$ cat config.mk
export PLATFORM = ihp-sg13g2
export DESIGN_NAME = mips_writeback_unit
export DESIGN_NICKNAME = d
export VERILOG_FILES = /design/src/rtl/mips_writeback_unit.sv
export SDC_FILE = /design/constraint.sdc
export NUM_CORES = 1
export LEC_CHECK = 0
export ABC_AREA = 1
export BUFFER_PORTS_ARGS = -buffer_cell sg13g2_buf_2
export CAP_MARGIN = 5
export CORE_MARGIN = 20
export CORE_UTILIZATION = 58
export CTS_CLUSTER_DIAMETER = 30
export DETAILED_ROUTE_END_ITERATION = 8
export PLACE_DENSITY = 0.88
export SETUP_SLACK_MARGIN = 0.02
export SYNTH_ARGS = -nofsm -noshare
export SYNTH_HDL_FRONTEND = slang
export SYNTH_SLANG_ARGS = --single-unit
$ cat constraint.sdc
create_clock -name clk -period 3.62 [get_ports clk]
set_clock_uncertainty 0.05 [all_clocks]
set_input_delay 0.543 -clock clk [delete_from_list [all_inputs] [get_ports clk]]
set_output_delay 0.543 -clock clk [all_outputs]
set_load 0.02 [all_outputs]
$ cat src/rtl/mips_writeback_unit.sv
// Register-file write-back for ALU results (port c) and load data (port d),
// with an in-order load destination queue, WAW kill and a busy scoreboard.
module mips_writeback_unit #(
  parameter int DEPTH = 2
) (
  input  logic        clk,
  input  logic        reset,
  input  logic        alu_valid,
  input  logic [4:0]  alu_addr,
  input  logic [31:0] alu_data,
  input  logic        ld_issue,
  input  logic [4:0]  ld_dest,
  input  logic [2:0]  ld_type,
  input  logic [1:0]  ld_offset,
  output logic        ld_ready,
  input  logic        mem_rvalid,
  input  logic [31:0] mem_rdata,
  output logic [4:0]  write_addr_c,
  output logic        write_enable_c,
  output logic [31:0] write_data_c,
  output logic [4:0]  write_addr_d,
  output logic        write_enable_d,
  output logic [31:0] write_data_d,
  output logic [31:0] busy,
  output logic        err_overflow,
  output logic        err_unexpected
);

  localparam int PTR_W = (DEPTH > 1) ? $clog2(DEPTH) : 1;
  localparam int CNT_W = PTR_W + 1;

  logic [DEPTH-1:0] live_q, kill_q, live_nxt, kill_nxt;
  logic [4:0]       dest_q   [DEPTH];
  logic [2:0]       typ_q    [DEPTH];
  logic [1:0]       offset_q [DEPTH];
  logic [PTR_W-1:0] rd_ptr, wr_ptr;
  logic [CNT_W-1:0] count;

  logic alu_we, push, pop, head_kill, pop_we;

  function automatic logic [31:0] extract(input logic [31:0] word,
                                          input logic [2:0]  typ,
                                          input logic [1:0]  off);
    logic signed [7:0]  b;
    logic signed [15:0] h;
    case (off)
      2'd0:    b = word[7:0];
      2'd1:    b = word[15:8];
      2'd2:    b = word[23:16];
      default: b = word[31:24];
    endcase
    h = off[1] ? word[31:16] : word[15:0];
    case (typ)
      3'd1:    extract = 32'(b);
      3'd2:    extract = {24'd0, b};
      3'd3:    extract = 32'(h);
      3'd4:    extract = {16'd0, h};
      default: extract = word;
    endcase
  endfunction

  assign ld_ready = (count != CNT_W'(DEPTH));
  assign push     = ld_issue && ld_ready;
  assign pop      = mem_rvalid && (count != '0);
  assign alu_we   = alu_valid && (alu_addr != 5'd0);

  // Kills are applied to the pre-push queue, so the popping head sees them too.
  always_comb begin
    live_nxt = live_q;
    kill_nxt = kill_q;
    for (int i = 0; i < DEPTH; i++) begin
      if (live_q[i] && ((alu_we && dest_q[i] == alu_addr) ||
                        (push && dest_q[i] == ld_dest)))
        kill_nxt[i] = 1'b1;
    end
    head_kill = kill_nxt[rd_ptr];
    if (pop)
      live_nxt[rd_ptr] = 1'b0;
    if (push) begin
      live_nxt[wr_ptr] = 1'b1;
      kill_nxt[wr_ptr] = 1'b0;
    end
  end

  assign pop_we = pop && !head_kill && (dest_q[rd_ptr] != 5'd0) &&
                  !(alu_we && alu_addr == dest_q[rd_ptr]);

  always_ff @(posedge clk) begin
    if (push) begin
      dest_q[wr_ptr]   <= ld_dest;
      typ_q[wr_ptr]    <= ld_type;
      offset_q[wr_ptr] <= ld_offset;
    end
  end

  // Output stage: both ports are registered one cycle after their source.
  always_ff @(posedge clk) begin
    if (reset) begin
      count          <= '0;
      rd_ptr         <= '0;
      wr_ptr         <= '0;
      live_q         <= '0;
      kill_q         <= '0;
      write_enable_c <= 1'b0;
      write_addr_c   <= '0;
      write_data_c   <= '0;
      write_enable_d <= 1'b0;
      write_addr_d   <= '0;
      write_data_d   <= '0;
      err_overflow   <= 1'b0;
      err_unexpected <= 1'b0;
    end else begin
      live_q <= live_nxt;
      kill_q <= kill_nxt;
      if (push)
        wr_ptr <= wr_ptr + 1'b1;
      if (pop)
        rd_ptr <= rd_ptr + 1'b1;
      case ({push, pop})
        2'b10:   count <= count + CNT_W'(1);
        2'b01:   count <= count - CNT_W'(1);
        default: count <= count;
      endcase
      write_enable_c <= alu_we;
      write_addr_c   <= alu_addr;
      write_data_c   <= alu_data;
      write_enable_d <= pop_we;
      if (pop) begin
        write_addr_d <= dest_q[rd_ptr];
        write_data_d <= extract(mem_rdata, typ_q[rd_ptr], offset_q[rd_ptr]);
      end
      if (ld_issue && !ld_ready)
        err_overflow <= 1'b1;
      if (mem_rvalid && count == '0)
        err_unexpected <= 1'b1;
    end
  end

  always_comb begin
    busy = '0;
    for (int i = 0; i < DEPTH; i++) begin
      if (live_q[i] && !kill_q[i])
        busy[dest_q[i]] = 1'b1;
    end
    if (write_enable_c)
      busy[write_addr_c] = 1'b1;
    if (write_enable_d)
      busy[write_addr_d] = 1'b1;
    busy[0] = 1'b0;
  end

endmodule

# --- Word level (Yosys, flattened, before mapping) ---
# Memories as Yosys holds them, arrays and structs flattened. A register that Yosys moved wholly into a read port is not among the register bits.
# Cells that the tools add are included.
totals:
  ff_bits: 86
  ram_bits: 20
  input_bits: 84
  output_inout_bits: 111
  wordCells: 125
  memories: 3
memory_table:
  columns: ["name", "words", "width", "read_ports", "rd_clocked_by_memory_dff", "write_ports", "line", "text"]
  rows:
  - ["dest_q", 2, 5, 3, 1, 1, "33", "logic [4:0] dest_q [DEPTH];"]
  - ["typ_q", 2, 3, 1, 1, 1, "34", "logic [2:0] typ_q [DEPTH];"]
  - ["offset_q", 2, 2, 1, 1, 1, "35", "logic [1:0] offset_q [DEPTH];"]
op_classes:
  addsub: 4
  order_cmp: 12
  eq_ne: 14
  muxes: 35
  bitwise: 8
  reduce_logical: 36
op_table:
  columns: ["cell", "n"]
  rows:
  - ["$mux 32", 4]
  - ["$pmux 32 s4", 1]
  - ["$or 32x32->32", 3]
  - ["$eq 5x5->1", 5]
  - ["$lt 5x6->1 const B", 4]
  - ["$pmux 8 s3", 1]
  - ["$logic_and 1x1->1", 23]
  - ["$demux 1 s5", 4]
  - ["$ge 5x1->1 const B", 4]
  - ["$mux 1", 18]
  - ["$mux 16", 1]
  - ["$reduce_bool 5->1", 2]
  - ["$eq 3x2->1 const B", 2]
  - ["$mux 2", 3]
  - ["$logic_not 1->1", 5]
  - ["$and 2x2->2", 2]
  - ["$eq 2x1->1 const B", 2]
  - ["$eq 2x2->1 const B", 2]
  - ["$logic_not 2->1", 2]
  - ["$lt 1x2->1 const B", 2]
  - ["$not 2->2", 2]
  - ["$pmux 2 s2", 1]
  - ["$reduce_bool 2->1", 2]
  - ["$eq 3x1->1 const B", 1]
  - ["other kinds (9)", 13]

# --- Longest topological paths before layout ---
# Gate-level depths: netlist of run 1.
depth:
  depth_word: 12
  ltp_mapped: 14
  mapped_depth_nobuf: 11

# --- Least setup slack after synthesis of run 1 ---
# No wires, ideal clock.
synth_timing:
  kind: "flip-flop to output port"
  start: "memory dest_q[0][0]"
  end: "output port busy[27]"
  arrival_ns: 0.967
  path_slack_ns: 2.060
  path_stages_with_launch: 6
  path_buffers: 1
  path_cell_list: "dfrbpq_1 buf_1 inv_1 nor4_1 a22oi_1 nand2_1"
synth_rtl:
  columns: ["element", "line", "text"]
  rows:
  - ["start: declaration", "33", null]
  - ["end: declaration", "24", "output logic [31:0] busy,"]

==> results of run 1 <==
[final cells by class]
type | instances | area share (%)
Timing Repair Buffer | 235 | 14.3
Sequential cell | 107 | 36.4
Inverter | 72 | 2.81
Clock inverter | 5 | 0.189
Clock buffer | 17 | 5.20
Tie cell | 108 | 5.44
Multi-Input combinational cell | 587 | 35.7
[worst max-delay path, cell delays in order (launching register included)]
cell and delay [ps]:
dfrbpq_1 250, inv_1 110, nor4_1 710, a22oi_1 170, nand2_1 100, buf_2 120
[Yosys cell counts (8+ instances only)]
| cell type | instances | area (µm²) |
|---|---|---|
| nand2_1 | 188 | 1360 |
| dfrbpq_1 | 107 | 5240 |
| o21ai_1 | 99 | 898 |
| nor2_1 | 79 | 573 |
| inv_1 | 71 | 386 |
| nor3_1 | 44 | 399 |
| nor2b_1 | 41 | 372 |
| buf_1 | 36 | 261 |
| a21oi_1 | 30 | 272 |
| nand4_1 | 22 | 240 |
| a22oi_1 | 20 | 217 |
| xor2_1 | 14 | 203 |
| nand3_1 | 13 | 118 |
| xnor2_1 | 10 | 145 |
| nor4_1 | 8 | 87.1 |
[logic make-up after synthesis]
logic type / after synthesis
and+or+nand+nor: 407
AOI/OAI and AO/OA: 149
buffers and inverters: 119
DFF: 107
xor gates and xnor gates: 24
muxes: 7
other: 2
[power by group through the flow]
stage | logic [mW] | registers [mW] | clock network, mW
floorplan | 0.731 | 1.97 | 0
global placement | 0.928 | 1.97 | 0
detailed placement | 0.942 | 1.98 | 0
CTS | 0.951 | 1.97 | 1.02
global route | 1.06 | 1.99 | 1.05
finish | 0.962 | 1.97 | 0.998
[routing by layer]
layer | GRT usage (%) | vias up | wire length [µm]
Metal1 | - | 3264 | -
Metal2 | 28.9 | 2740 | 13800
Metal3 | 17.5 | 276 | 11800
Metal4 | 0.142 | 2 | 1630
Metal5 | 0 | - | 3
[worst max path at each step]
stage                                          endpoint              startpoint  cells past startpoint  slack, ps
after CTS                                      busy[14]  dest_q[0][1]$_DFFE_PP_                      5       1330
after floorplan                                busy[27]  dest_q[0][0]$_DFFE_PP_                      5       2060
after global routing                           busy[15]  dest_q[0][1]$_DFFE_PP_                      5       1150
after detailed placement  write_data_d[30]$_SDFFE_PP0P_                register                     14       1600
final                                          busy[14]  dest_q[0][1]$_DFFE_PP_                      5       1290
after global placement    write_data_d[30]$_SDFFE_PP0P_                register                     14       1630
[sequential cells by signal, summed over array words and instances, names as in the netlist, 4 cells and up, named ones only]
signal / count
dest_q: 10
offset_q: 4
typ_q: 6
write_addr_c: 5
write_addr_d: 5
write_data_c: 32
write_data_d: 32
==> results.toml, run 1 <==
[setup_path]
rr_worst_depth = 14
crit_arrival_ps = 1740
critPathKind = "reg -> out"
cp.required_ps = 3030
cp_max_fo = 8
rrSetupSlack_ps = 1530
critPathCaptureType = "output port"
setup.worst_path.start_class = "register"
reg2reg_to = "write_data_d[30]$_SDFFE_PP0P_"

[min_path]
worstHoldStart = "err_unexpected$_SDFFE_PP0P_"
hp-class = "reg -> reg"
whs_path_depth = 2
holdPathEnd = "err_unexpected$_SDFFE_PP0P_"

[clock_network]
cts_max_path_buffers = 2
cts_setup_buffers = 0
cts.clk_slew.worst_paths_ps = 30
cts_root_buf = "buf_8"
htreeDepth = 4
cts_hold_buf = 0
ctsResizeCount = 0
cts_tree = "done"
clk_latency_ps = 290
numCtsBuffers = 17
cts_sinks = 107

[route]
drt_pass1_iterations = 5
vias = 6282
ant_nets = 0
drc_errors = 0
wirelength_mm = 27.2
viasPerCell = 5.55
drtIter0Drc = 426
wl_per_cell_um = 24.1

[status]
status = "finished, violations left"
violations = "max-fanout violations"

[layout]
antenna_cells = 0
multi_input_area_um2 = 5140
fin_util_pct = 76.0
final_cells = 1131
final-seq-area_um2 = 5240
nFillCells = 880
drive_gt1_share_pct = 19.0
final_nets = 1212
area_growth_syn_to_layout_pct = 27.6
final_common_cell = "buf_2"
final_cell_mix = "193 x buf_2, 188 x nand2_1, 107 x dfrbpq_1, 107 x tiehi, 99 x o21ai_1"
final_area_um2 = 14400

[floorplan]
die_area_um2 = 32200
rows = 36
die_y_um = 180
die_x_um = 180
tap_cells = 0
design.core.area_um2 = 18900
io_pins = 195
start_util_pct = 59.6

[yosys]
yosysUniqueCellTypes = 29
ys.flop_type = "dfrbpq_1"
ys_seq_area_share_pct = 46.4
synth_warnings = 1
synth_area_um2 = 11300
synth.area.mux_share_pct = 1.13
yosys.area_share.xor_xnor_pct = 3.09
synth_compound_area_share_pct = 12.3
synth_comb_area_leader = "simple AND/OR/NAND/NOR gates"
syn_inst = 815
syn_avg_cell_area_um2 = 13.9
yosys.area_share.simple_pct = 29.0
ys_ff_latch = 107

[placement]
port-buffer-count = 193
placed_area_um2 = 13600
place_inst = 1109
dp_hpwl_mm = 22.2
post-place-ws_ps = 1600
gp_congestion = 0.589

[timing]
worstMarginPinSlew_ps = 906
whs_ps = 247
hold_viol = 0
fin_setup_tns_ps = 0
drv_fanout = 1
setup_viol = 0
min_period_ps = 2330
final_max_slew_viol_count = 0
rsz0062_at_grt = "false"
postLayoutSetupSlackWorst_ps = 1290
period_share_pct = 64.4
slew-limit-headroom_pct = 63.9
fmax_mhz = 429

[power_and_ir_drop]
seq_power_share_pct = 50.1
pwr-share-comb_pct = 24.5
vdd_drop_max_mv = 6.83
power.density_nw_per_um2 = 273
p_int_mw = 2.86
switching_share_pct = 27.3
leakagePower_nw = 370
p_total_mw = 3.93
p_switching_mw = 1.07
power_frac_clock_pct = 25.4

[global_routing]
grt_pass1_vias = 6143
antenna_found_initial = 0
grt_util_all_layers_pct = 11.3
grt_max_degree = 17
grt_pass1_wl_mm = 41.5
grt-ovfl-total = 0

[job]
maxCapViolations = 0
(Power assumes the default switching activity.)
==> run 2: changes to the inputs <==
--- a/config.mk
+++ b/config.mk
@@ -5,14 +5,14 @@
 export SDC_FILE = /design/constraint.sdc
 export NUM_CORES = 1
 export LEC_CHECK = 0
-export ABC_AREA = 1
+export ABC_AREA = 0
 export BUFFER_PORTS_ARGS = -buffer_cell sg13g2_buf_2
 export CAP_MARGIN = 5
 export CORE_MARGIN = 20
-export CORE_UTILIZATION = 58
+export CORE_UTILIZATION = 54
 export CTS_CLUSTER_DIAMETER = 30
 export DETAILED_ROUTE_END_ITERATION = 8
-export PLACE_DENSITY = 0.88
+export PLACE_DENSITY = 0.83
 export SETUP_SLACK_MARGIN = 0.02
 export SYNTH_ARGS = -nofsm -noshare
 export SYNTH_HDL_FRONTEND = slang
==> constraint.sdc (replaced) <==
create_clock -name clk -period 2.2 [get_ports clk]
set_clock_uncertainty 0.05 [all_clocks]
set_input_delay 0.33 -clock clk [delete_from_list [all_inputs] [get_ports clk]]
set_output_delay 0.33 -clock clk [all_outputs]
set_load 0.02 [all_outputs]
==> results.toml, run 2 <==
[status]
status = "finished, violations left"
violations = "max-fanout violations"

[floorplan]
die_area_um2 = 34500
io_pins = 195
rows = 37
die_x_um = 186
die_y_um = 186
start_util_pct = 56.3
design.core.area_um2 = 20300
tap_cells = 0

[power_and_ir_drop]
p_switching_mw = 1.59
leakagePower_nw = 456
p_int_mw = 4.71
pwr-share-comb_pct = 23.2
seq_power_share_pct = 50.6
vdd_drop_max_mv = 6.00
power_frac_clock_pct = 26.2
switching_share_pct = 25.2
power.density_nw_per_um2 = 433

[global_routing]
grt_pass1_wl_mm = 41.5
grt-ovfl-total = 0
grt_max_degree = 17
grt_pass1_vias = 6013
grt_util_all_layers_pct = 10.6
antenna_found_initial = 0

[route]
drc_errors = 0
viasPerCell = 5.86
wirelength_mm = 27.6
vias = 6034
drt_pass1_iterations = 7
drtIter0Drc = 450
wl_per_cell_um = 26.8
ant_nets = 0

[setup_path]
critPathKind = "reg -> out"
crit_arrival_ps = 1540
critPathCaptureType = "output port"
cp.required_ps = 1820
cp_slowest_cell = "nor3_1"
cp_max_fo = 7
setup.worst_path.start_class = "register"
cpLargestDelayFamily = "simple AND/OR/NAND/NOR gates"
crit_chain = "nand2_1, nor3_1, a221oi_1, o21ai_1, buf_2"
cp_num_buf_inv = 1
slowest_delay_ps = 440

[yosys]
synth.area.mux_share_pct = 6.05
ys_seq_area_share_pct = 45.7
ys.flop_type = "dfrbpq_1"
yosysUniqueCellTypes = 38
synthTopCellsByCount = "107 x dfrbpq_1, 61 x a221oi_1, 57 x nor2b_1, 55 x o21ai_1, 51 x nand2_1"
yosys.area.top_type = "dfrbpq_1"
synth_warnings = 1
synthDominantCellAreaShare_pct = 45.7
syn_inst = 718
synth_area_leaders = "dfrbpq_1 46%, a221oi_1 7.7%, mux2_1 5.4%"
synth_compound_area_share_pct = 15.7
ys_ff_latch = 107
yosys.area_share.simple_pct = 21.0
syn_avg_cell_area_um2 = 16.0
synth_most_common_cell = "dfrbpq_1"
yosys.area_share.xor_xnor_pct = 3.80
synth_area_um2 = 11500
synth_comb_area_leader = "simple AND/OR/NAND/NOR gates"

[layout]
final_common_cell = "buf_2"
final-seq-area_um2 = 5240
final_nets = 1110
reg_top3 = "write_data_c (32), write_data_d (32), dest_q (10)"
multi_input_area_um2 = 5330
final_cells = 1029
area_growth_syn_to_layout_pct = 27.0
antenna_cells = 0
fin_util_pct = 71.5
nFillCells = 952
final_cell_mix = "193 x buf_2, 107 x dfrbpq_1, 107 x tiehi"
drive_gt1_share_pct = 21.1

[clock_network]
cts_tree = "done"
cts_sinks = 107
cts_setup_buffers = 0
cts_root_buf = "buf_8"
cts_hold_buf = 0
cts.clk_slew.worst_paths_ps = 30
ctsResizeCount = 0
clk_latency_ps = 290
cts_max_path_buffers = 2
htreeDepth = 4
numCtsBuffers = 17

[placement]
gp_congestion = 0.559
port-buffer-count = 193
place_inst = 1007
dp_hpwl_mm = 22.3

[timing]
slew-limit-headroom_pct = 79.4
fin_setup_tns_ps = 0
drv_fanout = 1
rsz0062_at_grt = "false"
worstMarginPinSlew_ps = 515
final_max_slew_viol_count = 0
setup_viol = 0
period_share_pct = 87.4
hold_viol = 0
fmax_mhz = 520
min_period_ps = 1920

[job]
maxCapViolations = 0

[min_path]
hp-class = "in -> reg"
[run 2: path summary, 6_finish.rpt]
kind,startpoint,endpoint,slack (ps),cells past startpoint
worst max register to register,typ_q[0][0]$_DFFE_PP_,write_data_d[27]$_SDFFE_PP0P_,570,8
worst max-delay path,live_q[1]$_SDFF_PP0_,busy[22],280,5
worst min-delay path,alu_data[18],write_data_c[18]$_SDFF_PP0_,130,2
worst min register to register,err_unexpected$_SDFFE_PP0P_,err_unexpected$_SDFFE_PP0P_,230,2
[run 2: cells by family (layout without fill, tap and decap cells)]
logic type | after synthesis | after routing
AO/OA/AOI/OAI | 157 | 157
XOR/XNOR | 30 | 30
buffers and inverters | 114 | 319
flip-flops | 107 | 107
multiplexers | 36 | 36
other | 2 | 108
AND/OR/NAND/NOR | 272 | 272
[run 2: final cells by class]
cell class	count	share of cell area, %
clock buffers	17	5.15
clock inverters	5	0.187
inverters	51	1.92
multi-input cells	495	36.7
flip-flops and latches	107	36.0
tie cells	108	5.39
repair buffers	246	14.7
[run 2: layer usage]
layer | track usage (%) | part of all wire [%] | wire [µm]
Metal4 | 0.276 | 5.6 | 1550
Metal3 | 15.7 | 41 | 11300
Metal2 | 27.9 | 53 | 14600
Metal5 | 0 | 0.34 | 95
[run 2: power groups by stage]
stage          Sequential (mW)  Combinational [mW]  Clock [mW]
2_1_floorplan             3.22                1.02           0
3_3_place_gp              3.19                1.41           0
3_5_place_dp              3.20                1.44           0
4_1_cts                   3.18                1.45        1.68
5_1_grt                   3.21                1.60        1.75
6_report                  3.19                1.46        1.65
[run 2: per-stage QoR]
stage	power [mW]	hold WS [ps]	worst slack [ps]	area, µm²
final	6.30	132	277	14500
after global routing	6.56	84.4	141	14500
after CTS	6.32	105	293	14500
after detailed placement	4.65	227	608	13800
after global placement	4.60	220	646	13800
after floorplan	4.23	239	929	12200
==> run 3: changes to the inputs <==
--- a/config.mk
+++ b/config.mk
@@ -8,11 +8,13 @@
 export ABC_AREA = 0
 export BUFFER_PORTS_ARGS = -buffer_cell sg13g2_buf_2
 export CAP_MARGIN = 5
+export CELL_PAD_IN_SITES_DETAIL_PLACEMENT = 1
+export CELL_PAD_IN_SITES_GLOBAL_PLACEMENT = 2
 export CORE_MARGIN = 20
-export CORE_UTILIZATION = 54
+export CORE_UTILIZATION = 34
 export CTS_CLUSTER_DIAMETER = 30
 export DETAILED_ROUTE_END_ITERATION = 8
-export PLACE_DENSITY = 0.83
+export PLACE_DENSITY_LB_ADDON = 0.1
 export SETUP_SLACK_MARGIN = 0.02
 export SYNTH_ARGS = -nofsm -noshare
 export SYNTH_HDL_FRONTEND = slang
==> results.toml, run 3 (same netlist as run 2, synthesis figures left out) <==
[clock_network]
htreeDepth = 4
cts_max_path_buffers = 2
cts_sinks = 107
numCtsBuffers = 17
ctsResizeCount = 0
clk_latency_ps = 300
cts_root_buf = "buf_8"
cts_hold_buf = 0
cts.clk_slew.worst_paths_ps = 30
cts_tree = "done"
cts_setup_buffers = 0

[power_and_ir_drop]
power.density_nw_per_um2 = 437
leakagePower_nw = 1110
vdd_drop_max_mv = 8.58

[setup_path]
cp_slowest_cell = "nor3_1"
rr_worst_depth = 6
reg2reg_to = "write_data_d[5]$_SDFFE_PP0P_"
crit_arrival_ps = 1580
critPathCaptureType = "output port"
setup.worst_path.start_class = "register"
crit_chain = "inv_1, nand2_1, nor3_1, a221oi_1, o21ai_1, buf_2"
cp_max_fo = 7
cp_num_buf_inv = 2
slowest_delay_ps = 450
cp.required_ps = 1820
critPathKind = "reg -> out"
rrSetupSlack_ps = 440
cpLargestDelayFamily = "simple AND/OR/NAND/NOR gates"

[floorplan]
die_area_um2 = 50000
design.core.area_um2 = 32600
start_util_pct = 35.2
rows = 47
io_pins = 195
die_x_um = 224
tap_cells = 0
die_y_um = 224

[placement]
gp_congestion = 0.588
place_inst = 1006
port-buffer-count = 193
placed_area_um2 = 13800
dp_hpwl_mm = 27.3

[timing]
worstMarginPinSlew_ps = 533
rsz0062_at_grt = "false"
min_period_ps = 1960
period_share_pct = 89.3
drv_fanout = 1
hold_viol = 0
whs_ps = 129
setup_viol = 0
fin_setup_tns_ps = 0
final_max_slew_viol_count = 0
fmax_mhz = 509
slew-limit-headroom_pct = 78.8

[job]
maxCapViolations = 0

[layout]
final_common_cell = "buf_2"
antenna_cells = 0
reg_top3 = "write_data_c (32), write_data_d (32), dest_q (10)"
final_area_um2 = 14500
final_cell_mix = "194 x buf_2, 107 x dfrbpq_1, 107 x tiehi"
final_cells = 1028
final_nets = 1109
nFillCells = 2310
fin_util_pct = 44.6
area_growth_syn_to_layout_pct = 26.9
drive_gt1_share_pct = 21.2

[global_routing]
grt_pass1_wl_mm = 48.9
grt-ovfl-total = 0
grt_util_all_layers_pct = 8.60
grt_max_degree = 17
grt_pass1_vias = 6513
antenna_found_initial = 0

[status]
violations = "max-fanout violations"
status = "finished, violations left"

[route]
viasPerCell = 5.85
drtIter0Drc = 324
wl_metal4_um = 631
wl_metal2_mm = 17.1
drc_errors = 0
drt_pass1_iterations = 4
wl_metal3_mm = 14.7
wirelength_mm = 32.4
wl_per_cell_um = 31.6
vias = 6017
ant_nets = 0

[min_path]
worstHoldStart = "alu_data[17]"
holdPathEnd = "write_data_c[17]$_SDFF_PP0_"
hp-class = "in -> reg"
whs_path_depth = 2
[run 3: per-layer routing]
layer   GRT usage [%]  up-vias  part of all wire (%)
Metal3           14.1      116                    45
Metal4              0        2                   1.9
Metal5              0        -                 0.037
Metal2           21.1     2805                    53
Metal1              -     3094                     -
[run 3: metrics by stage]
| step | setup WS (ps) | power, mW |
|---|---|---|
| 2_1_floorplan | 929 | 4.23 |
| 3_3_place_gp | 540 | 4.67 |
| 3_5_place_dp | 473 | 4.71 |
| 4_1_cts | 229 | 6.43 |
| 5_1_grt | 43.5 | 6.68 |
| 6_report | 236 | 6.36 |
[run 3: cell type report]
class                           count  area (µm²)  share of cell area, %
Clock buffer                       17         749                   5.15
Clock inverter                      5        27.2                  0.187
Sequential cell                   107        5240                   36.0
Inverter                           51         279                   1.92
Multi-Input combinational cell    495        5330                   36.7
Timing Repair Buffer              245        2130                   14.6
Tie cell                          108         784                   5.39
[run 3: worst max-delay path by stage]
stage,from,cells past startpoint,end,slack (ps)
after floorplan,write_addr_d[3]$_SDFFE_PP0P_,6,busy[27],930
after global placement,register,7,write_data_d[28]$_SDFFE_PP0P_,540
after detailed placement,register,7,write_data_d[25]$_SDFFE_PP0P_,470
after CTS,kill_q[1]$_SDFF_PP0_,6,busy[14],230
after global routing,kill_q[1]$_SDFF_PP0_,6,busy[6],40
final,kill_q[1]$_SDFF_PP0_,6,busy[10],240
[run 3: where the power goes]
part	internal [mW]	total, mW	switching [mW]
sequential	3.02	3.19	0.179
clock	1.10	1.68	0.581
combinational	0.600	1.49	0.885
[run 3: worst reg2reg max path, stage by stage (launching register included)]
cell      delay, ps
dfrbpq_1        210
buf_1           190
nand3_1         400
and2_1          260
buf_1           190
a221oi_1        230
a221oi_1        110
